`src/rtl/param_id_tagger.sv`:
```
// -----------------------------------------------------------------------------
// param_id_tagger
//
// Upstream stage for the data/id consumer. Each beat accepted on the input
// valid/ready handshake is stamped with a sequential ID. The {data, id} pair is
// buffered in a small show-ahead FIFO and presented on the output valid/ready
// handshake.
//
// Parameters
//   DATA_WIDTH : payload width
//   ID_WIDTH   : sequence ID width (the counter wraps at 2^ID_WIDTH)
//   DEPTH      : FIFO entries, power of two, >= 2
//
// Ports
//   clk             : single clock, all logic on the rising edge
//   rst_n           : synchronous active-low reset
//   in_valid        : upstream beat present
//   in_ready        : a beat can be accepted this cycle
//   in_data         : upstream payload
//   id_clear        : restart the ID sequence at 0
//   out_valid       : head entry available
//   out_ready       : downstream consumes the head this cycle
//   out_data        : head payload (holds the last head value while empty)
//   out_id          : head ID (holds the last head value while empty)
//   level           : current FIFO occupancy, 0..DEPTH
//   overflow_sticky : a beat arrived while full; cleared only by reset
// -----------------------------------------------------------------------------
module param_id_tagger #(
    parameter int DATA_WIDTH = 8,
    parameter int ID_WIDTH   = 32,
    parameter int DEPTH      = 4
) (
    input  logic                        clk,
    input  logic                        rst_n,
    input  logic                        in_valid,
    output logic                        in_ready,
    input  logic [DATA_WIDTH-1:0]       in_data,
    input  logic                        id_clear,
    output logic                        out_valid,
    input  logic                        out_ready,
    output logic [DATA_WIDTH-1:0]       out_data,
    output logic [ID_WIDTH-1:0]         out_id,
    output logic [$clog2(DEPTH)+1-1:0]  level,
    output logic                        overflow_sticky
);

    localparam int PW = $clog2(DEPTH);
    localparam int LW = PW + 1;
    localparam logic [LW-1:0] FULL_LVL = LW'(DEPTH);

    // Storage: payload and ID kept side by side per slot.
    logic [DATA_WIDTH-1:0] mem_data [DEPTH];
    logic [ID_WIDTH-1:0]   mem_id   [DEPTH];

    logic [PW-1:0]         wr_ptr;
    logic [PW-1:0]         rd_ptr;
    logic [ID_WIDTH-1:0]   id_cnt;

    logic                  full;
    logic                  empty;
    logic                  push;
    logic                  pop;
    logic [ID_WIDTH-1:0]   tag;
    logic [PW-1:0]         rd_ptr_nxt;
    logic [LW-1:0]         level_nxt;
    logic [DATA_WIDTH-1:0] head_data_nxt;
    logic [ID_WIDTH-1:0]   head_id_nxt;

    // Handshake and status, all derived from registered state (plus rst_n for
    // in_ready). out_ready never reaches in_ready, so a full FIFO refuses a
    // beat even when the head is popped in the same cycle.
    always_comb begin
        full      = (level == FULL_LVL);
        empty     = (level == '0);
        in_ready  = !full && rst_n;
        out_valid = !empty;
        push      = in_valid && !full;
        pop       = !empty && out_ready;
        tag       = id_clear ? '0 : id_cnt;
    end

    // Next head selection. The output registers always hold the entry that
    // will sit at the head after this edge. When the FIFO will be empty the
    // registers keep their previous value. When every older entry is being
    // drained, the beat written this cycle becomes the head and is taken
    // straight from the input, since the memory does not hold it yet.
    always_comb begin
        rd_ptr_nxt    = rd_ptr + PW'(pop);
        level_nxt     = level + LW'(push) - LW'(pop);
        head_data_nxt = out_data;
        head_id_nxt   = out_id;
        if (level_nxt != '0) begin
            if (push && (rd_ptr_nxt == wr_ptr)) begin
                head_data_nxt = in_data;
                head_id_nxt   = tag;
            end else begin
                head_data_nxt = mem_data[rd_ptr_nxt];
                head_id_nxt   = mem_id[rd_ptr_nxt];
            end
        end
    end

    // Control state: pointers, occupancy, ID counter, sticky flag and the
    // head registers. Reset discards every buffered entry.
    always_ff @(posedge clk) begin
        if (!rst_n) begin
            wr_ptr          <= '0;
            rd_ptr          <= '0;
            level           <= '0;
            id_cnt          <= '0;
            overflow_sticky <= 1'b0;
            out_data        <= '0;
            out_id          <= '0;
        end else begin
            if (push) begin
                wr_ptr <= wr_ptr + PW'(1);
            end
            rd_ptr   <= rd_ptr_nxt;
            level    <= level_nxt;
            out_data <= head_data_nxt;
            out_id   <= head_id_nxt;

            // A clear coincident with an accept tags the beat 0 and continues
            // from 1; a refused beat leaves the counter untouched.
            if (push) begin
                id_cnt <= tag + ID_WIDTH'(1);
            end else if (id_clear) begin
                id_cnt <= '0;
            end

            if (in_valid && full) begin
                overflow_sticky <= 1'b1;
            end
        end
    end

    // Storage writes carry no reset; stale slots are unreachable because the
    // pointers and level are cleared.
    always_ff @(posedge clk) begin
        if (push) begin
            mem_data[wr_ptr] <= in_data;
            mem_id[wr_ptr]   <= tag;
        end
    end

endmodule
```
`config.mk`:
```
export PLATFORM = asap7
export DESIGN_NAME = param_id_tagger
export DESIGN_NICKNAME = d
export VERILOG_FILES = /design/src/rtl/param_id_tagger.sv
export SDC_FILE = /design/constraint.sdc
export NUM_CORES = 1
export LEC_CHECK = 0
export BUFFER_PORTS_ARGS = -buffer_cell BUFx2_ASAP7_75t_R
export CORE_MARGIN = 1
export CORE_UTILIZATION = 55
export CORNER = BC
export DETAILED_ROUTE_END_ITERATION = 16
export PLACE_DENSITY = 0.75
export SLEW_MARGIN = 0
export SYNTH_ARGS = -nofsm -noshare
export SYNTH_HDL_FRONTEND = slang
export SYNTH_SLANG_ARGS = --single-unit
```
`constraint.sdc`:
```
# times in ps, capacitances in fF
create_clock -name clk -period 930 [get_ports clk]
set_input_delay 46.5 -clock clk [delete_from_list [all_inputs] [get_ports clk]]
set_output_delay 46.5 -clock clk [all_outputs]
set_load 0.5 [all_outputs]
```
* Word-level counts from Yosys, hierarchy flattened
Memories as Yosys holds them, arrays and structs flattened. A register that Yosys moved wholly into a read port is not among the register bits. Cells that the tools add are included.
Storage, ports and cells: memories kept 2, bits of input ports 13, output and inout bits 46, flip-flop bits (word level) 40, logic and storage cells 27, memory bits (writable) 160
Memory list:
- mem_id | words 4, bits a word 32, read ports 1, clocked after Yosys merged registers in 1, wr ports 1, RTL line 53 | logic [ID_WIDTH-1:0] mem_id [DEPTH];
- mem_data | words 4, bits a word 8, read ports 1, clocked after Yosys merged registers in 1, wr ports 1, RTL line 52 | logic [DATA_WIDTH-1:0] mem_data [DEPTH];
Cells by class: add/sub/neg operators 5, reduce and logical (&&, ||, !) cells 10, mux-type cells 4, equality and inequality tests 1
Operator list (count):
- 2-to-1 mux 32 bit | 2
- adder 32 x 1 -> 32 bit, second input constant | 1
- logical AND 1 bit | 4
- zero test 1 bit | 4
- adder 3 x 1 -> 3 bit | 1
- == test 3 bit, second input constant | 1
- zero test 3 bit | 1
- nonzero test 3 bit | 1
- subtractor 3 x 1 -> 3 bit | 1
- adder 2 x 1 -> 2 bit | 1
- adder 2 x 1 -> 2 bit, second input constant | 1
- 2-to-1 mux 1 bit | 2

* Logic depth before layout (Yosys ltp)
Gate-level depths: netlist of run 1.
depth after elaboration 6, mapped depth 12, gate-level depth less buffers 11

* Worst setup path before layout of run 1
OpenSTA, ideal clock, no wires.
path kind register to register, start register level[1], end register out_id[9], read port of mem_id, path buffers 2, arrival time 297.0 ps, stages on the path, launching flop included 13, clock period less this slack 312.2 ps, library setup time 15.2 ps, setup slack 617.8 ps, required time 914.8 ps, path through DFFHQNx1 NAND2x1 OA21x2 BUFx2 OR2x2 FAx1 XNOR2x2 XNOR2x2 AND2x2 OAI21x1 AND5x1 BUFx2 AO222x2
Between the ends: cells in the longest elaborated chain, start to end 6, elaborated cells between the ends (all ways) 10, classes of those cells add/sub (3); eq/ne (1); reduce/logical (6)
Ends and longest elaborated chain:
- from (decl) | RTL line 43 | output logic [$clog2(DEPTH)+1-1:0] level,
- from (signal assigned) | RTL line 119 | level <= level_nxt;
- == test 3 bit | RTL line 73 | full = (level == FULL_LVL);
- zero test 1 bit | RTL line 77 | push = in_valid && !full;
- logical AND 1 bit | RTL line 77
- adder 3 x 1 -> 3 bit | RTL line 89 | level_nxt = level + LW'(push) - LW'(pop);
- subtractor 3 x 1 -> 3 bit | RTL line 89
- nonzero test 3 bit | RTL line 92 | if (level_nxt != '0) begin
- to (decl) | RTL line 42 | output logic [ID_WIDTH-1:0] out_id,
Parallel ways exist; a longest one is shown, timed or not. A chain may end at the register's enable or synchronous reset.

* Final worst setup path of run 1
Ends and elaborated chain as after synthesis.

==> report_table.html, run 1 <==
<table>
<tr><th>Metric</th><th>Value</th></tr>
<tr><th colspan="2">Global route</th></tr>
<tr><td>Total congestion overflow</td><td>0</td></tr>
<tr><td>Global-route usage over all layers</td><td>9.70%</td></tr>
<tr><td>Wire length of the first global-routing pass</td><td>around 4.7 mm</td></tr>
<tr><td>Via count of the first global-routing pass</td><td>approximately 9,300</td></tr>
<tr><td>Maximum number of pins on one net before global-route repair</td><td>83</td></tr>
<tr><th colspan="2">STA</th></tr>
<tr><td>Slew at the pin closest to its max-slew limit</td><td>274 ps</td></tr>
<tr><td>Final number of max-transition violations</td><td>0</td></tr>
<tr><td>Post-layout minimum cycle time</td><td>approximately 460 ps</td></tr>
<tr><td>Sum Neg Setup Slack</td><td>0 ps</td></tr>
<tr><td>Number of hold violations in the final report</td><td>0</td></tr>
<tr><td>RSZ-0062 raised after global routing</td><td>no</td></tr>
<tr><td>Relative slew slack</td><td>around 15%</td></tr>
<tr><td>Ratio of final minimum period to clock period</td><td>49.4%</td></tr>
<tr><td>Post-Route Skew</td><td>approximately 6.4 ps</td></tr>
<tr><td>Setup violations, final</td><td>0</td></tr>
<tr><td>Highest attainable clock frequency</td><td>2180 MHz</td></tr>
<tr><th colspan="2">Yosys</th></tr>
<tr><td>Sequential fraction of the synthesis area</td><td>44.2%</td></tr>
<tr><td>Net count after synthesis</td><td>1,162</td></tr>
<tr><td>Biggest area contributors in the synthesized netlist</td><td>DFFHQNx1 44%, AO21x1 11%, NOR2x1 11%, AND3x1 5.0%, AO222x2 4.4%</td></tr>
<tr><td>Share of the synthesized area in the top cell type</td><td>44.2%</td></tr>
<tr><td>Post-Synthesis Mean Instance Area</td><td>0.138 um2</td></tr>
<tr><td>Count of distinct cell types in the synthesized netlist</td><td>30</td></tr>
<tr><td>Cells after Synth</td><td>1,148</td></tr>
<tr><td>Number of warnings reported in the yosys synthesis log</td><td>1</td></tr>
<tr><td>Synth area leader</td><td>DFFHQNx1</td></tr>
<tr><td>Register bit count reported by yosys</td><td>240</td></tr>
<tr><td>Mapped Area</td><td>~160 um2</td></tr>
<tr><th colspan="2">Place</th></tr>
<tr><td>Count of input and output buffers</td><td>between 50 and 60</td></tr>
<tr><td>Cell count after placement</td><td>between 1,000 and 1,500</td></tr>
<tr><td>Final HPWL from detailed placement</td><td>1.62 mm</td></tr>
<tr><td>RePlAce Congestion</td><td>0.530</td></tr>
<tr><th colspan="2">Cells and area</th></tr>
<tr><td>Synth-to-Final Area Change</td><td>6.23%</td></tr>
<tr><td>Share of layout cells above drive strength 1</td><td>about a fifth</td></tr>
<tr><td>Area occupied by registers</td><td>~70 um2</td></tr>
<tr><td>Ant diodes</td><td>0</td></tr>
<tr><td>Filler cells</td><td>1,386</td></tr>
<tr><td>Number of nets at the end of the flow</td><td>approximately 1,200</td></tr>
<tr><td>Post-route insts no fill</td><td>1,313</td></tr>
<tr><td>Multi-input gate area in the final layout</td><td>78.6 um2</td></tr>
<tr><th colspan="2">Run</th></tr>
<tr><td>Max capacitance violation total</td><td>0</td></tr>
<tr><th colspan="2">CTS</th></tr>
<tr><td>Total clock sinks</td><td>240</td></tr>
<tr><td>Post-CTS setup repair buffer count</td><td>0</td></tr>
<tr><td>Worst-skew pair later-pin latency</td><td>74 ps</td></tr>
<tr><td>CTS Root Buffer Type</td><td>BUFx4</td></tr>
<tr><td>TritonCTS clock tree</td><td>built</td></tr>
<tr><td>Number of buffers created by CTS</td><td>29</td></tr>
<tr><td>Clock-pin slew of the registers on the worst-case setup and hold paths</td><td>approximately 12 ps</td></tr>
<tr><td>CTS H-tree depth</td><td>1</td></tr>
<tr><td>Buffer depth of the longest clock path</td><td>3</td></tr>
<tr><th colspan="2">Die</th></tr>
<tr><td>Chip width</td><td>19.0 um</td></tr>
<tr><td>Area enclosed by the die boundary</td><td>360 um2</td></tr>
<tr><td>Count of boundary I/O pins</td><td>just under 60</td></tr>
<tr><td>Std cell rows</td><td>between 60 and 70</td></tr>
<tr><td>Overall die height</td><td>19.0 um</td></tr>
<tr><td>Total core area</td><td>283 um2</td></tr>
<tr><td>Effective utilization at floorplan</td><td>56.0%</td></tr>
<tr><th colspan="2">Setup path</th></tr>
<tr><td>Capturing element type of the critical path</td><td>flip-flop</td></tr>
<tr><td>Maximum fanout encountered on the critical timing path</td><td>40</td></tr>
<tr><td>Setup slack of the most critical reg-to-reg path</td><td>471 ps</td></tr>
<tr><td>Worst Path Arrival</td><td>between 500 and 600 ps</td></tr>
<tr><td>Data required time of the worst path</td><td>990 ps</td></tr>
<tr><td>Worst Setup Path Type</td><td>flip-flop to flip-flop</td></tr>
<tr><td>Crit path launch type</td><td>flip-flop</td></tr>
<tr><th colspan="2">Route</th></tr>
<tr><td>Pre-Repair DR Iteration Count</td><td>4</td></tr>
<tr><td>Per-cell via count in the routed design</td><td>7.88</td></tr>
<tr><td>Final routed wire length divided by cell count</td><td>2.21 um</td></tr>
<tr><td>Drt total wl</td><td>2.91 mm</td></tr>
<tr><td>Number of vias in the routed layout</td><td>10,300</td></tr>
<tr><td>Remaining DRCs</td><td>0</td></tr>
<tr><td>Remaining antenna violation count after routing</td><td>0</td></tr>
<tr><td>Initial DRC Count</td><td>between 200 and 300</td></tr>
<tr><th colspan="2">Min path</th></tr>
<tr><td>Worst hold path class</td><td>primary input to flip-flop</td></tr>
<tr><th colspan="2">Power</th></tr>
<tr><td>Max VDD drop</td><td>0.00314 V</td></tr>
<tr><td>Static power due to leakage</td><td>slightly below 0.1 uW</td></tr>
<tr><td>Power Density</td><td>around 9600 mW/mm2</td></tr>
<tr><th colspan="2">Run status</th></tr>
<tr><td>Outcome</td><td>finished, final reports clean</td></tr>
</table>
path summary, 6_finish.rpt:
path,startpoint,end,depth (start not counted)
hold / removal,in_data[7],mem_data[0][7]$_DFFE_PP_,3
hold reg to reg,overflow_sticky$_SDFFE_PN0P_,overflow_sticky$_SDFFE_PN0P_,2
setup reg to reg,level[1]$_SDFF_PN0_,out_id[9]$_SDFFE_PN0P_,6
setup / recovery,level[1]$_SDFF_PN0_,out_id[9]$_SDFFE_PN0P_,6
per-stage QoR:
stage	hold WS [ps]	utilization, %	setup WS (ps)	instance area (um2)	total power (uW)
global route	1.60	59.4	461	168	1660
CTS	0.137	59.3	482	168	1610
detailed placement	46.6	56.4	486	160	1300
floorplan	45.4	-	618	158	1220
global placement	46.4	56.4	490	160	1290
finish	4.74	59.4	471	168	1620
flip-flops by register name (all words and copies together), names as in the netlist:
| signal | count |
|---|---|
| mem_id | 128 |
| level | 3 |
| overflow_sticky | 1 |
| wr_ptr | 2 |
| out_id | 32 |
| out_data | 8 |
| id_cnt | 32 |
| rd_ptr | 2 |
| mem_data | 32 |
critical path: stages, from the launching register on:
cell and delay (ps):
DFFHQNx1 56, AND3x1 27, OR3x2 56, XNOR2x2 75, XNOR2x2 35, AND5x1 122
AO222x2 46
cell families after synthesis:
kind of cell    Yosys count  share of synthesized area [%]
flops                   240                           44.2
xor+xnor                 31                           3.23
simple gates            386                           21.9
fa+ha+maj                 1                          0.129
compound gates          341                           24.4
buf+inv                 149                           6.16
what timing repair did:
action / in CTS / in global routing
hold buffers: 17 / 4
hold endpoints to repair: 40 / 6
gates resized for setup: 0 / 0
cell usage in the layout, fill, tap and decap left out, drive strengths merged, types with 3 or more instances in the layout:
cell type	n
AOI211	40
BUF	138
AND2	27
XOR2	3
OR4	17
AOI21	43
OR3	18
OR5	12
OAI21	6
NAND2	10
OA211	4
AND3	92
XNOR2	28
OR2	6
DFFHQN	240
INV	52
AO21	202
OA21	5
AO222	40
NOR2	202
where the power goes:
group          switching (uW)  internal [uW]
Sequential               76.3            609
Clock                     138            183
Combinational             302            307
cell usage after synthesis (all sizes together):
cell	count
DFFHQN	240
AO21	202
NOR2	202
BUF	98
AND3	92
INV	51
AOI21	43
AO222	40
AOI211	40
XNOR2	28
AND2	27
OR3	18
OR4	17
OR5	12
NAND2	10
OAI21	6
OR2	6
OA21	5
OA211	4
XOR2	3
AND5	1
AO211	1
FA	1
NOR3	1
cell type report:
| cell class | count | area share [%] |
|---|---|---|
| clock buffers | 51 | 4.20 |
| clock inverters | 1 | 0.0434 |
| well taps | 124 | 2.15 |
| repair buffers | 87 | 3.91 |
| inverters | 51 | 1.33 |
| flip-flops and latches | 240 | 41.6 |
| multi-input cells | 759 | 46.8 |
layer usage:
layer / wire length (um) / vias up / global-route usage, %
M7: 0 / - / 0
M6: 0 / 0 / 0
M5: 50 / 0 / 1.49
M4: 256 / 65 / 1.86
M3: 1360 / 520 / 19.0
M2: 1240 / 5732 / 24.9
M1: - / 4027 / -
Note: power is estimated with default switching activity, not from simulation.
==> run 2: changes to the inputs <==
--- a/config.mk
+++ b/config.mk
@@ -5,12 +5,13 @@
 export SDC_FILE = /design/constraint.sdc
 export NUM_CORES = 1
 export LEC_CHECK = 0
+export ABC_AREA = 1
 export BUFFER_PORTS_ARGS = -buffer_cell BUFx2_ASAP7_75t_R
 export CORE_MARGIN = 1
 export CORE_UTILIZATION = 55
 export CORNER = BC
 export DETAILED_ROUTE_END_ITERATION = 16
-export PLACE_DENSITY = 0.75
+export PLACE_DENSITY = 0.77
 export SLEW_MARGIN = 0
 export SYNTH_ARGS = -nofsm -noshare
 export SYNTH_HDL_FRONTEND = slang
==> constraint.sdc (replaced) <==
# times in ps, capacitances in fF
create_clock -name clk -period 400 [get_ports clk]
set_input_delay 20 -clock clk [delete_from_list [all_inputs] [get_ports clk]]
set_output_delay 20 -clock clk [all_outputs]
set_load 0.5 [all_outputs]
==> report_table.html, run 2 <==
<table>
<tr><th>Metric</th><th>Value</th></tr>
<tr><th colspan="2">Power</th></tr>
<tr><td>Max VDD drop</td><td>0.00720 V (+130%)</td></tr>
<tr><td>Power Density</td><td>17,900 mW/mm2 (+86%)</td></tr>
<tr><td>Static power due to leakage</td><td>0.126 uW (+27%)</td></tr>
<tr><th colspan="2">Cells and area</th></tr>
<tr><td>Flip-flop count of the largest register after layout</td><td>128 (unchanged)</td></tr>
<tr><td>Multi-input gate area in the final layout</td><td>100 um2 (+28%)</td></tr>
<tr><td>Share of layout cells above drive strength 1</td><td>14.0% (-7.1 points)</td></tr>
<tr><td>Post-layout utilization of the core</td><td>59.8% (+0.33 points)</td></tr>
<tr><td>Area occupied by registers</td><td>70.0 um2 (unchanged)</td></tr>
<tr><td>Filler cells</td><td>1,805 (+30%)</td></tr>
<tr><td>Number of nets at the end of the flow</td><td>1,686 (+43%)</td></tr>
<tr><td>Commonest non-fill, non-tap cell in the layout</td><td>AO21x1</td></tr>
<tr><td>Ant diodes</td><td>0 (unchanged)</td></tr>
<tr><td>Top reg by flops</td><td>mem_id</td></tr>
<tr><td>Top library cells by usage in the layout, fill and taps aside</td><td>259 x AO21x1, 240 x DFFHQNx1, 237 x INVx1</td></tr>
<tr><td>Synth-to-Final Area Change</td><td>7.15%</td></tr>
<tr><th colspan="2">STA</th></tr>
<tr><td>Post-Route Skew</td><td>5.32 ps (-1.08 ps)</td></tr>
<tr><td>Ratio of final minimum period to clock period</td><td>90.8% (+41 points)</td></tr>
<tr><td>Post-layout minimum cycle time</td><td>363 ps (-95.8 ps)</td></tr>
<tr><td>Highest attainable clock frequency</td><td>2750 MHz (+26%)</td></tr>
<tr><td>Crit path setup slack, layout</td><td>36.8 ps (-434 ps)</td></tr>
<tr><td>Relative slew slack</td><td>43.8% (+29 points)</td></tr>
<tr><td>Sum Neg Setup Slack</td><td>0 ps (unchanged)</td></tr>
<tr><td>Setup violations, final</td><td>0 (unchanged)</td></tr>
<tr><td>RSZ-0062 raised after global routing</td><td>no</td></tr>
<tr><td>Number of hold violations in the final report</td><td>0 (unchanged)</td></tr>
<tr><td>Final number of max-transition violations</td><td>0 (unchanged)</td></tr>
<tr><td>Slew at the pin closest to its max-slew limit</td><td>180 ps (-93.7 ps)</td></tr>
<tr><th colspan="2">CTS</th></tr>
<tr><td>Number of buffers created by CTS</td><td>28 (-3.4%)</td></tr>
<tr><td>TritonCTS clock tree</td><td>built</td></tr>
<tr><td>Post-CTS Hold Buffers</td><td>46 (+29)</td></tr>
<tr><td>Clock-pin slew of the registers on the worst-case setup and hold paths</td><td>12 ps (about the same)</td></tr>
<tr><td>CTS H-tree depth</td><td>1 (unchanged)</td></tr>
<tr><td>Post-CTS setup repair buffer count</td><td>0 (unchanged)</td></tr>
<tr><td>Count of instances resized after the clock tree is built</td><td>0 (unchanged)</td></tr>
<tr><td>Buffer depth of the longest clock path</td><td>3 (unchanged)</td></tr>
<tr><td>Total clock sinks</td><td>240 (unchanged)</td></tr>
<tr><td>CTS Root Buffer Type</td><td>BUFx4</td></tr>
<tr><td>Worst-skew pair later-pin latency</td><td>74 ps (about the same)</td></tr>
<tr><th colspan="2">Setup path</th></tr>
<tr><td>Critical path, cell by cell</td><td>NAND2x1, OAI21x1, XOR2x2, NAND2x1, INVx1, FAx1, NAND2x1, AOI21x1, BUFx3, INVx2, AOI21x1</td></tr>
<tr><td>Capturing element type of the critical path</td><td>flip-flop</td></tr>
<tr><td>Worst Setup Path Type</td><td>flip-flop to flip-flop</td></tr>
<tr><td>Worst Path Arrival</td><td>431 ps (-88 ps)</td></tr>
<tr><td>Buffers plus inverters on the worst setup path</td><td>3 (+3)</td></tr>
<tr><td>Maximum fanout encountered on the critical timing path</td><td>21 (-48%)</td></tr>
<tr><td>Slowest stage cell, crit path</td><td>DFFHQNx1</td></tr>
<tr><td>Crit path launch type</td><td>flip-flop</td></tr>
<tr><td>Crit-path leading delay family</td><td>buffers and inverters</td></tr>
<tr><td>Most frequent CP cell</td><td>NAND2x1</td></tr>
<tr><td>Data required time of the worst path</td><td>468 ps (-523 ps)</td></tr>
<tr><td>Crit path largest cell delay</td><td>60 ps (-61 ps)</td></tr>
<tr><th colspan="2">Die</th></tr>
<tr><td>Count of boundary I/O pins</td><td>59 (unchanged)</td></tr>
<tr><td>Chip width</td><td>20.5 um (+8.3%)</td></tr>
<tr><td>Effective utilization at floorplan</td><td>55.8% (-0.18 points)</td></tr>
<tr><td>Total core area</td><td>339 um2 (+20%)</td></tr>
<tr><td>Overall die height</td><td>20.5 um (+8.3%)</td></tr>
<tr><td>Std cell rows</td><td>68 (+9.7%)</td></tr>
<tr><td>Area enclosed by the die boundary</td><td>422 um2 (+17%)</td></tr>
<tr><th colspan="2">Yosys</th></tr>
<tr><td>Cell with the most instances after synthesis</td><td>AO21x1</td></tr>
<tr><td>Post-Synthesis Mean Instance Area</td><td>0.118 um2 (-15%)</td></tr>
<tr><td>Mapped Area</td><td>189 um2 (+19%)</td></tr>
<tr><td>Cells after Synth</td><td>1,607 (+40%)</td></tr>
<tr><td>Sequential fraction of the synthesis area</td><td>37.0% (-7.2 points)</td></tr>
<tr><td>Count of distinct cell types in the synthesized netlist</td><td>31 (+3.3%)</td></tr>
<tr><td>Share of the synthesized area in the top cell type</td><td>37.0% (-7.2 points)</td></tr>
<tr><td>Synth area leader</td><td>DFFHQNx1</td></tr>
<tr><td>Commonest cells post-synth</td><td>259 x AO21x1, 240 x DFFHQNx1, 238 x INVx1</td></tr>
<tr><td>Number of warnings reported in the yosys synthesis log</td><td>1 (unchanged)</td></tr>
<tr><td>Biggest area contributors in the synthesized netlist</td><td>DFFHQNx1 37%, AO21x1 12%, NAND2x1 8.7%, NOR2x1 8.3%, AOI21x1 8.3%</td></tr>
<tr><td>Register bit count reported by yosys</td><td>240 (unchanged)</td></tr>
<tr><td>Synth async-reset ratio</td><td>0% (unchanged)</td></tr>
<tr><td>Top_reg_cell synth</td><td>DFFHQNx1</td></tr>
<tr><td>Net count after synthesis</td><td>1,621 (+40%)</td></tr>
<tr><th colspan="2">Global route</th></tr>
<tr><td>Global-route usage over all layers</td><td>10.9% (+1.2 points)</td></tr>
<tr><td>GRT M3 Usage</td><td>22.1% (+3.2 points)</td></tr>
<tr><td>Wire length of the first global-routing pass</td><td>6.13 mm (+31%)</td></tr>
<tr><td>Global-route M4 utilization</td><td>1.80% (-0.059 points)</td></tr>
<tr><td>Total congestion overflow</td><td>0 (unchanged)</td></tr>
<tr><td>Maximum number of pins on one net before global-route repair</td><td>81 (-2.4%)</td></tr>
<tr><td>Peak-usage layer in the global routing report</td><td>M2</td></tr>
<tr><td>Global-route M2 utilization</td><td>27.7% (+2.8 points)</td></tr>
<tr><td>Via count of the first global-routing pass</td><td>12,100 (+30%)</td></tr>
<tr><th colspan="2">Route</th></tr>
<tr><td>Pre-Repair DR Iteration Count</td><td>4 (unchanged)</td></tr>
<tr><td>Drt total wl</td><td>3.89 mm (+34%)</td></tr>
<tr><td>Number of vias in the routed layout</td><td>13,400 (+30%)</td></tr>
<tr><td>Final routed wire length divided by cell count</td><td>2.13 um (-3.9%)</td></tr>
<tr><td>Remaining antenna violation count after routing</td><td>0 (unchanged)</td></tr>
<tr><td>Remaining DRCs</td><td>0 (unchanged)</td></tr>
<tr><td>Per-cell via count in the routed design</td><td>7.36 (-6.5%)</td></tr>
<tr><td>Initial DRC Count</td><td>335 (+28%)</td></tr>
<tr><th colspan="2">Place</th></tr>
<tr><td>Final HPWL from detailed placement</td><td>2.47 mm (+52%)</td></tr>
<tr><td>Count of input and output buffers</td><td>58 (unchanged)</td></tr>
<tr><td>RePlAce Congestion</td><td>0.559 (+5.4%)</td></tr>
<tr><td>Minimum setup slack after placement</td><td>41.7 ps (-444 ps)</td></tr>
<tr><th colspan="2">Run status</th></tr>
<tr><td>Outcome</td><td>finished, final reports clean</td></tr>
<tr><th colspan="2">Min path</th></tr>
<tr><td>Worst hold path class</td><td>primary input to flip-flop</td></tr>
<tr><th colspan="2">Run</th></tr>
<tr><td>Max capacitance violation total</td><td>0 (unchanged)</td></tr>
</table>
## run 2: changes by cell type in the layout (fill, tap and decap cells not counted), sizes merged, moves of 18 or more
cell and change:
AO21 +57, AO222 -40, AOI21 +91, AOI211 -39, BUF +51, INV +189
NAND2 +181, NAND3 +44, NOR2 -22, OAI21 +61, OR3 -18, XNOR2 -27
## run 2: tightest hold or removal path, cell delays in order
cell and delay [ps]:
BUFx2 10, BUFx2 12, BUFx2 12, BUFx2 17
AO21x1 16
## run 2: area by class of cell
cell class | instances | area share [%]
Clock buffer | 47 | 3.15
Inverter | 241 | 5.24
Multi-Input combinational cell | 1019 | 49.5
Sequential cell | 240 | 34.5
Tap cell | 136 | 1.96
Timing Repair Buffer | 142 | 5.63
## run 2: cell families (layout without fill, tap and decap cells)
| group | Yosys count | count (layout) | synth area share [%] |
|---|---|---|---|
| AND/OR/NAND/NOR | 538 | 538 | 27.0 |
| AO/OA/AOI/OAI | 472 | 472 | 25.1 |
| buffers and inverters | 348 | 430 | 10.1 |
| flip-flops | 240 | 240 | 37.0 |
| XOR/XNOR | 8 | 8 | 0.678 |
| adder cells (fa/ha/maj) | 1 | 1 | 0.108 |
## run 2: power by group
group          switching [uW]  leakage [uW]  internal [uW]
Sequential                107        0.0391           1230
Clock                     322       0.00519            383
Combinational            1010        0.0814            567
## run 2: layer usage
metal  vias to the layer above  routed length, um
M1                        5255                  -
M6                           0                  0
M7                           -                  0
M3                         800               1860
M4                          74                456
M5                           0                 55
M2                        7307               1510
## run 2: path summary, 6_finish.rpt
kind	from	endpoint	slack, ps	cells past startpoint
worst max register to register	level[1]$_SDFF_PN0_	out_id[0]$_SDFFE_PN0P_	37	11
worst min-delay path	in_data[4]	mem_data[2][4]$_DFFE_PP_	4	5
worst max-delay path	level[1]$_SDFF_PN0_	out_id[0]$_SDFFE_PN0P_	37	11
worst min register to register	out_data[0]$_SDFFE_PN0P_	out_data[0]$_SDFFE_PN0P_	46	2
## run 2: per-stage QoR
step,hold WS (ps),power [uW],instance area [um2],instances
6_report,3.73,3620,203,1825
5_1_grt,0.594,3720,203,1825
4_1_cts,0.303,3610,203,1824
3_5_place_dp,41.2,2910,193,1731
3_3_place_gp,41.3,2890,193,1731
2_1_floorplan,23.6,2730,189,1607
